==> src/rtl/layer_write_arbiter.sv <==
// Round-robin arbiter for the shared draw-layer write port, plus a full-layer clear sequencer
// that is built only when LAYER_ARB_CLEAR_EN is defined.
`ifndef COLOR_WIDTH
`define COLOR_WIDTH 4
`endif
`ifndef COLOR_NONE
`define COLOR_NONE {(`COLOR_WIDTH){1'b1}}
`endif

module layer_write_arbiter #(
    parameter int unsigned WIDTH      = 640,
    parameter int unsigned HEIGHT     = 480,
    parameter int unsigned NUM_REQ    = 4,
    parameter int unsigned NUM_LAYERS = 4,
    localparam int unsigned XW = $clog2(WIDTH),
    localparam int unsigned YW = $clog2(HEIGHT),
    localparam int unsigned LW = $clog2(NUM_LAYERS),
    localparam int unsigned CW = `COLOR_WIDTH
) (
    input  logic                  clk,
    input  logic                  reset,
    input  logic [NUM_REQ-1:0]    req_valid,
    output logic [NUM_REQ-1:0]    req_ready,
    input  logic [NUM_REQ*XW-1:0] req_x,
    input  logic [NUM_REQ*YW-1:0] req_y,
    input  logic [NUM_REQ*LW-1:0] req_layer,
    input  logic [NUM_REQ*CW-1:0] req_color,
    input  logic                  clear_start,
    input  logic [LW-1:0]         clear_layer,
    output logic                  clear_busy,
    output logic                  clear_done,
    output logic                  wr_en,
    output logic [LW-1:0]         wr_layer,
    output logic [XW-1:0]         wr_x,
    output logic [YW-1:0]         wr_y,
    output logic [CW-1:0]         wr_color
);
    localparam int unsigned IW = $clog2(NUM_REQ);

    typedef enum logic {StArb, StClear} state_e;

    state_e        state_q, state_d;
    logic [IW-1:0] ptr_q, ptr_d;
    logic [XW-1:0] cx_q, cx_d;
    logic [YW-1:0] cy_q, cy_d;
    logic [LW-1:0] clr_layer_q, clr_layer_d;
    logic          wr_en_q, wr_en_d;
    logic [LW-1:0] wr_layer_q, wr_layer_d;
    logic [XW-1:0] wr_x_q, wr_x_d;
    logic [YW-1:0] wr_y_q, wr_y_d;
    logic [CW-1:0] wr_color_q, wr_color_d;

    logic          clear_go;
    logic [LW-1:0] clear_layer_in;
    logic          in_clear;
    logic          clear_last;
    logic          found;

    assign clear_last = (32'(cx_q) == WIDTH - 1) && (32'(cy_q) == HEIGHT - 1);

    always_comb begin
        state_d     = state_q;
        ptr_d       = ptr_q;
        cx_d        = cx_q;
        cy_d        = cy_q;
        clr_layer_d = clr_layer_q;
        wr_en_d     = 1'b0;
        wr_layer_d  = wr_layer_q;
        wr_x_d      = wr_x_q;
        wr_y_d      = wr_y_q;
        wr_color_d  = wr_color_q;
        req_ready   = '0;
        found       = 1'b0;
        unique case (state_q)
            StArb: begin
                if (clear_go) begin
                    state_d     = StClear;
                    cx_d        = '0;
                    cy_d        = '0;
                    clr_layer_d = clear_layer_in;
                end else begin
                    // Search at/after the pointer first, then wrap to the indices below it.
                    for (int unsigned i = 0; i < NUM_REQ; i++) begin
                        if (!found && req_valid[i] && i >= 32'(ptr_q)) begin
                            found        = 1'b1;
                            req_ready[i] = 1'b1;
                        end
                    end
                    for (int unsigned i = 0; i < NUM_REQ; i++) begin
                        if (!found && req_valid[i]) begin
                            found        = 1'b1;
                            req_ready[i] = 1'b1;
                        end
                    end
                    for (int unsigned i = 0; i < NUM_REQ; i++) begin
                        if (req_ready[i]) begin
                            ptr_d      = IW'((i + 1) % NUM_REQ);
                            wr_x_d     = req_x[i*XW +: XW];
                            wr_y_d     = req_y[i*YW +: YW];
                            wr_layer_d = req_layer[i*LW +: LW];
                            wr_color_d = req_color[i*CW +: CW];
                            // Out-of-range targets are still granted but never written.
                            wr_en_d    = (32'(req_x[i*XW +: XW]) < WIDTH)
                                      && (32'(req_y[i*YW +: YW]) < HEIGHT)
                                      && (32'(req_layer[i*LW +: LW]) < NUM_LAYERS);
                        end
                    end
                end
            end
            StClear: begin
                if (clear_last) begin
                    state_d = StArb;
                end else if (32'(cx_q) == WIDTH - 1) begin
                    cx_d = '0;
                    cy_d = cy_q + 1'b1;
                end else begin
                    cx_d = cx_q + 1'b1;
                end
            end
            default: state_d = StArb;
        endcase
    end

    always_ff @(posedge clk) begin
        if (reset) begin
            state_q     <= StArb;
            ptr_q       <= '0;
            cx_q        <= '0;
            cy_q        <= '0;
            clr_layer_q <= '0;
            wr_en_q     <= 1'b0;
            wr_layer_q  <= '0;
            wr_x_q      <= '0;
            wr_y_q      <= '0;
            wr_color_q  <= '0;
        end else begin
            state_q     <= state_d;
            ptr_q       <= ptr_d;
            cx_q        <= cx_d;
            cy_q        <= cy_d;
            clr_layer_q <= clr_layer_d;
            wr_en_q     <= wr_en_d;
            wr_layer_q  <= wr_layer_d;
            wr_x_q      <= wr_x_d;
            wr_y_q      <= wr_y_d;
            wr_color_q  <= wr_color_d;
        end
    end

`ifdef LAYER_ARB_CLEAR_EN
    assign clear_go       = clear_start;
    assign clear_layer_in = clear_layer;
    assign in_clear       = (state_q == StClear);
    assign clear_busy     = in_clear;
    assign clear_done     = in_clear && clear_last;
`else
    logic unused_clear;
    assign unused_clear   = clear_start ^ (^clear_layer);
    assign clear_go       = 1'b0;
    assign clear_layer_in = '0;
    assign in_clear       = 1'b0;
    assign clear_busy     = 1'b0;
    assign clear_done     = 1'b0;
`endif

    // The clear sweep drives the port straight from its counters.
    assign wr_en    = in_clear | wr_en_q;
    assign wr_layer = in_clear ? clr_layer_q : wr_layer_q;
    assign wr_x     = in_clear ? cx_q : wr_x_q;
    assign wr_y     = in_clear ? cy_q : wr_y_q;
    assign wr_color = in_clear ? CW'(`COLOR_NONE) : wr_color_q;

endmodule

==> config.mk <==
export PLATFORM = asap7
export DESIGN_NAME = layer_write_arbiter
export DESIGN_NICKNAME = d
export VERILOG_FILES = /design/src/rtl/layer_write_arbiter.sv
export SDC_FILE = /design/constraint.sdc
export NUM_CORES = 1
export LEC_CHECK = 0
export ABC_AREA = 1
export BUFFER_PORTS_ARGS = -buffer_cell BUFx2_ASAP7_75t_R
export CORE_MARGIN = 1
export CORE_UTILIZATION = 30
export CORNER = TC
export CTS_CLUSTER_SIZE = 40
export DETAILED_ROUTE_END_ITERATION = 12
export PLACE_DENSITY = 0.56
export SLEW_MARGIN = 30
export SYNTH_ARGS = -nofsm -noshare
export SYNTH_HDL_FRONTEND = slang
export SYNTH_SLANG_ARGS = --single-unit
==> constraint.sdc <==
# times in ps, capacitances in fF
create_clock -name clk -period 350 [get_ports clk]
set_input_delay 52.5 -clock clk [delete_from_list [all_inputs] [get_ports clk]]
set_output_delay 52.5 -clock clk [all_outputs]
set_load 5 [all_outputs]
==> summary.txt <==
Die
  – Die Wd: around 16 um
  – I/O pin count: ~140
  – Initial Utilization: 0.307
  – Die extent in y: between 15 and 20 um
  – Row cnt: between 50 and 60
  – Core ar.: about 190 um^2
  – Die Area: 258 um^2

Setup path
  – Critical path peak fanout: 4
  – Crit-path max cell delay: between 60 and 70 ps
  – R2R setup slack: about 19 ps
  – CP arrival: about 290 ps
  – Crit-path cells: BUFx3, OAI21x1, OAI21x1, NOR2x2, NAND2x2, OAI21x1, NAND2x2, NOR2x1, BUFx3
  – Worst path slowest cell: DFFHQNx1
  – RR Startpoint: ptr_q[0]
  – Reg-to-Reg End: wr_y_q[4]
  – CP required: 298 ps
  – Setup CP Type: reg2out
  – Crit start category: flip-flop
  – Worst Reg-to-Reg Cells: 11
  – Endpoint class of the critical path: output pin
  – Most frequent CP cell: OAI21x1

GRT
  – First-pass GRT wire length: around 2.4 mm
  – Via count of the first global-routing pass: around 4700
  – Largest net degree at the start of global routing: 31
  – GRT Resource Usage Total: 0.0715
  – Global route overflow: 0

Synthesis
  – Cell Area, Synth: roughly 59 um^2
  – Synth unique cells: 30
  – FF+latch count, synth: between 40 and 50
  – Synth area leaders: DFFHQNx1 24%, AOI21x1 18%, OAI21x1 16%, NAND2x1 8.7%, INVx1 7.1%
  – Register area share after synthesis: 0.236
  – Largest area contributor in the netlist: DFFHQNx1
  – Synth Flop Type: DFFHQNx1
  – Gate Count Post-Synth: 520
  – Synth warnings: 1
  – Async SR Flop Fraction: 0
  – Syn Area/Cell: ~0.11 um^2
  – Synth top area share: 0.236

Worst hold path
  – Worst hold stages: 4
  – Hold Startpoint: req_y[16]
  – Worst min path class: in2reg
  – Hold endpoint: wr_en_q

Route
  – DR WL/cell: ~2 um
  – Final wirelength: approximately 1.5 mm
  – Vias post-DR: about 4700
  – DRT iter0 DRCs: 38
  – DR DRC count: 0
  – Remaining antenna violation count: 0
  – Initial DRT Pass Iterations: 4
  – Vias per cell: between 6 and 7

Timing
  – Max Slew Vio Count: 0
  – RSZ-0062 raised after global routing: true
  – Clk_skew: about 3.8 ps
  – Part of the cycle the worst path needs: 0.987
  – Setup TNS: 0 ps
  – Fmax: between 2000 and 3000 MHz
  – Crit path time final: about 350 ps
  – Min Hold Slack: 24.9 ps
  – Hold Vio Cnt, Final: 0
  – Setup violators final: 0
  – Worst-Margin Slew: 154 ps
  – Slew headroom: 0.520

Place
  – Placed Area: between 60 and 70 um^2
  – # placed instances: 740
  – GP Congestion: roughly 0.56
  – I/O Buffers: between 100 and 150
  – HPWL Detailed: roughly 1.2 mm

Power and ir drop
  – Sw frac: 0.374
  – Psw: roughly 0.17 mW
  – Sequential share of power: 0.392
  – Maximum vdd ir drop: ~1.9 mV
  – Clock power frac: 0.201
  – Logic pwr share: 0.407
  – Internal power: a little under 0.3 mW
  – PD cells: around 6500 nW/um^2
  – Static leakage: ~61 nW

Finish
  – Nets: 759
  – Inserted Diodes: 0
  – Area delta synth->final: 19.4%
  – Final Non-Filler Cells: ~750
  – Fillers: ~1000
  – Layout cell share with drive strength beyond 1: 0.332
  – Fin area: ~71 um^2

Status
  – Status: finished clean

Clock tree
  – Num CTS Buffers: 5
  – Clock buffer depth: 2
  – Sink Count: 48
  – CTS tree: done
  – Root Buffer Master: BUFx4
  – H-Tree Depth: 2
  – Clock Pin Slew Worst Setup and Hold Paths: ~27 ps
  – Clock Latency Late Sink: ~59 ps

Flow run
  – Max Cap Viol: 0
## worst max-delay path: cells and delay by family (launching register included)
family | cells | cell delay [ps]
DFF | 1 | 68
AOI/OAI and AO/OA | 3 | 55
buffers and inverters | 2 | 55
and+or+nand+nor | 4 | 53
## per-stage QoR
step / utilization / worst slack, ps / power, mW
3_5_place_dp: 0.360 / 45.8 / 0.374
5_1_grt: 0.367 / -7.85 / 0.479
4_1_cts: 0.365 / 3.22 / 0.464
3_3_place_gp: 0.360 / 47.6 / 0.373
2_1_floorplan: - / 49.2 / 0.331
6_report: 0.367 / 4.49 / 0.461
## logic make-up (layout without fill, tap and decap cells)
kind of cell / after synthesis / count (layout) / synth area share
AO/OA/AOI/OAI: 200 / 200 / 0.386
XOR/XNOR: 11 / 11 / 0.0297
buffers and inverters: 133 / 262 / 0.146
flip-flops: 48 / 48 / 0.236
other: 1 / 2 / 0.000737
AND/OR/NAND/NOR: 127 / 127 / 0.202
## final cells by class
| cell class | instances | area [um^2] | share of cell area |
|---|---|---|---|
| Multi-Input combinational cell | 338 | 36.7 | 0.518 |
| Sequential cell | 48 | 14.0 | 0.197 |
| Timing Repair Buffer | 155 | 11.9 | 0.168 |
| Inverter | 100 | 4.42 | 0.0623 |
| Tap cell | 102 | 2.97 | 0.0420 |
| Clock buffer | 7 | 0.787 | 0.0111 |
| Tie cell | 2 | 0.0875 | 0.00123 |
## registers in the layout, indices dropped and copies added (netlist names)
name / flops
cx_q: 10
wr_x_q: 10
cy_q: 9
wr_y_q: 9
wr_color_q: 4
ptr_q: 2
wr_layer_q: 2
state_q: 1
wr_en_q: 1
## synthesized netlist by cell type, types with 3 or more instances
| library cell | number |
|---|---|
| AND2x2 | 9 |
| OAI21x1 | 83 |
| XOR2x2 | 9 |
| BUFx6f | 11 |
| INVx2 | 3 |
| NAND2x1 | 59 |
| NAND2x2 | 4 |
| INVx1 | 97 |
| DFFHQNx1 | 48 |
| AND3x1 | 16 |
| NOR2x2 | 3 |
| AOI21x1 | 90 |
| OA21x2 | 17 |
| AO21x1 | 8 |
| BUFx2 | 12 |
| NOR2x1 | 20 |
| BUFx3 | 5 |
| OR3x1 | 5 |
| BUFx12f | 5 |
| AND2x4 | 3 |
## what timing repair did
action                                  in CTS  in global routing
pin swaps                                    2                  7
endpoints found under the setup margin       2                  2
gates resized for setup                      1                  2
hold buffers                                 0                  0
setup buffers                                1                  4
## metal layers
layer / part of all wire / vias to the layer above / routed length [um] / global-route usage
M3: 0.48 / 220 / 710 / 0.141
M1: - / 1915 / - / -
M2: 0.38 / 2462 / 555 / 0.158
M4: 0.11 / 66 / 163 / 0.0300
M5: 0.035 / 0 / 52 / 0.0195
M6: 0 / 0 / 0 / 0
M7: 0 / - / 0 / 0
## power groups by stage
| stage | Clock [mW] | Combinational [mW] | Sequential, mW |
|---|---|---|---|
| floorplan | 0 | 0.144 | 0.187 |
| global placement | 0 | 0.185 | 0.188 |
| detailed placement | 0 | 0.186 | 0.188 |
| CTS | 0.0960 | 0.187 | 0.181 |
| global route | 0.101 | 0.197 | 0.181 |
| finish | 0.0928 | 0.187 | 0.181 |
## worst max-delay path by stage
| stage | startpoint | end | slack, ps | cells after the start |
|---|---|---|---|---|
| 4_1_cts | ptr_q[0] | req_ready[0] | 3 | 7 |
| 3_3_place_gp | ptr_q[0] | wr_y_q[3] | 48 | 9 |
| 5_1_grt | ptr_q[0] | req_ready[0] | -8 | 8 |
| 6_report | ptr_q[0] | req_ready[2] | 4 | 9 |
| 2_1_floorplan | ptr_q[0] | req_ready[2] | 49 | 8 |
| 3_5_place_dp | ptr_q[0] | wr_y_q[1] | 46 | 9 |
## placed cells by master, fill, tap and decap left out, drive strengths merged
cell / n
BUF: 162
OR3: 5
AO32: 1
AND2: 12
OAI21: 83
INV: 100
AO21: 8
AND4: 3
OA21: 17
NOR2: 23
XOR2: 9
XNOR2: 2
NAND3: 1
NAND2: 63
DFFHQN: 48
AND3: 17
AOI21: 90
TIELO: 2
NOR3: 1
OR2: 2
AOI211: 1
Note: power is estimated with default switching activity, not from simulation.
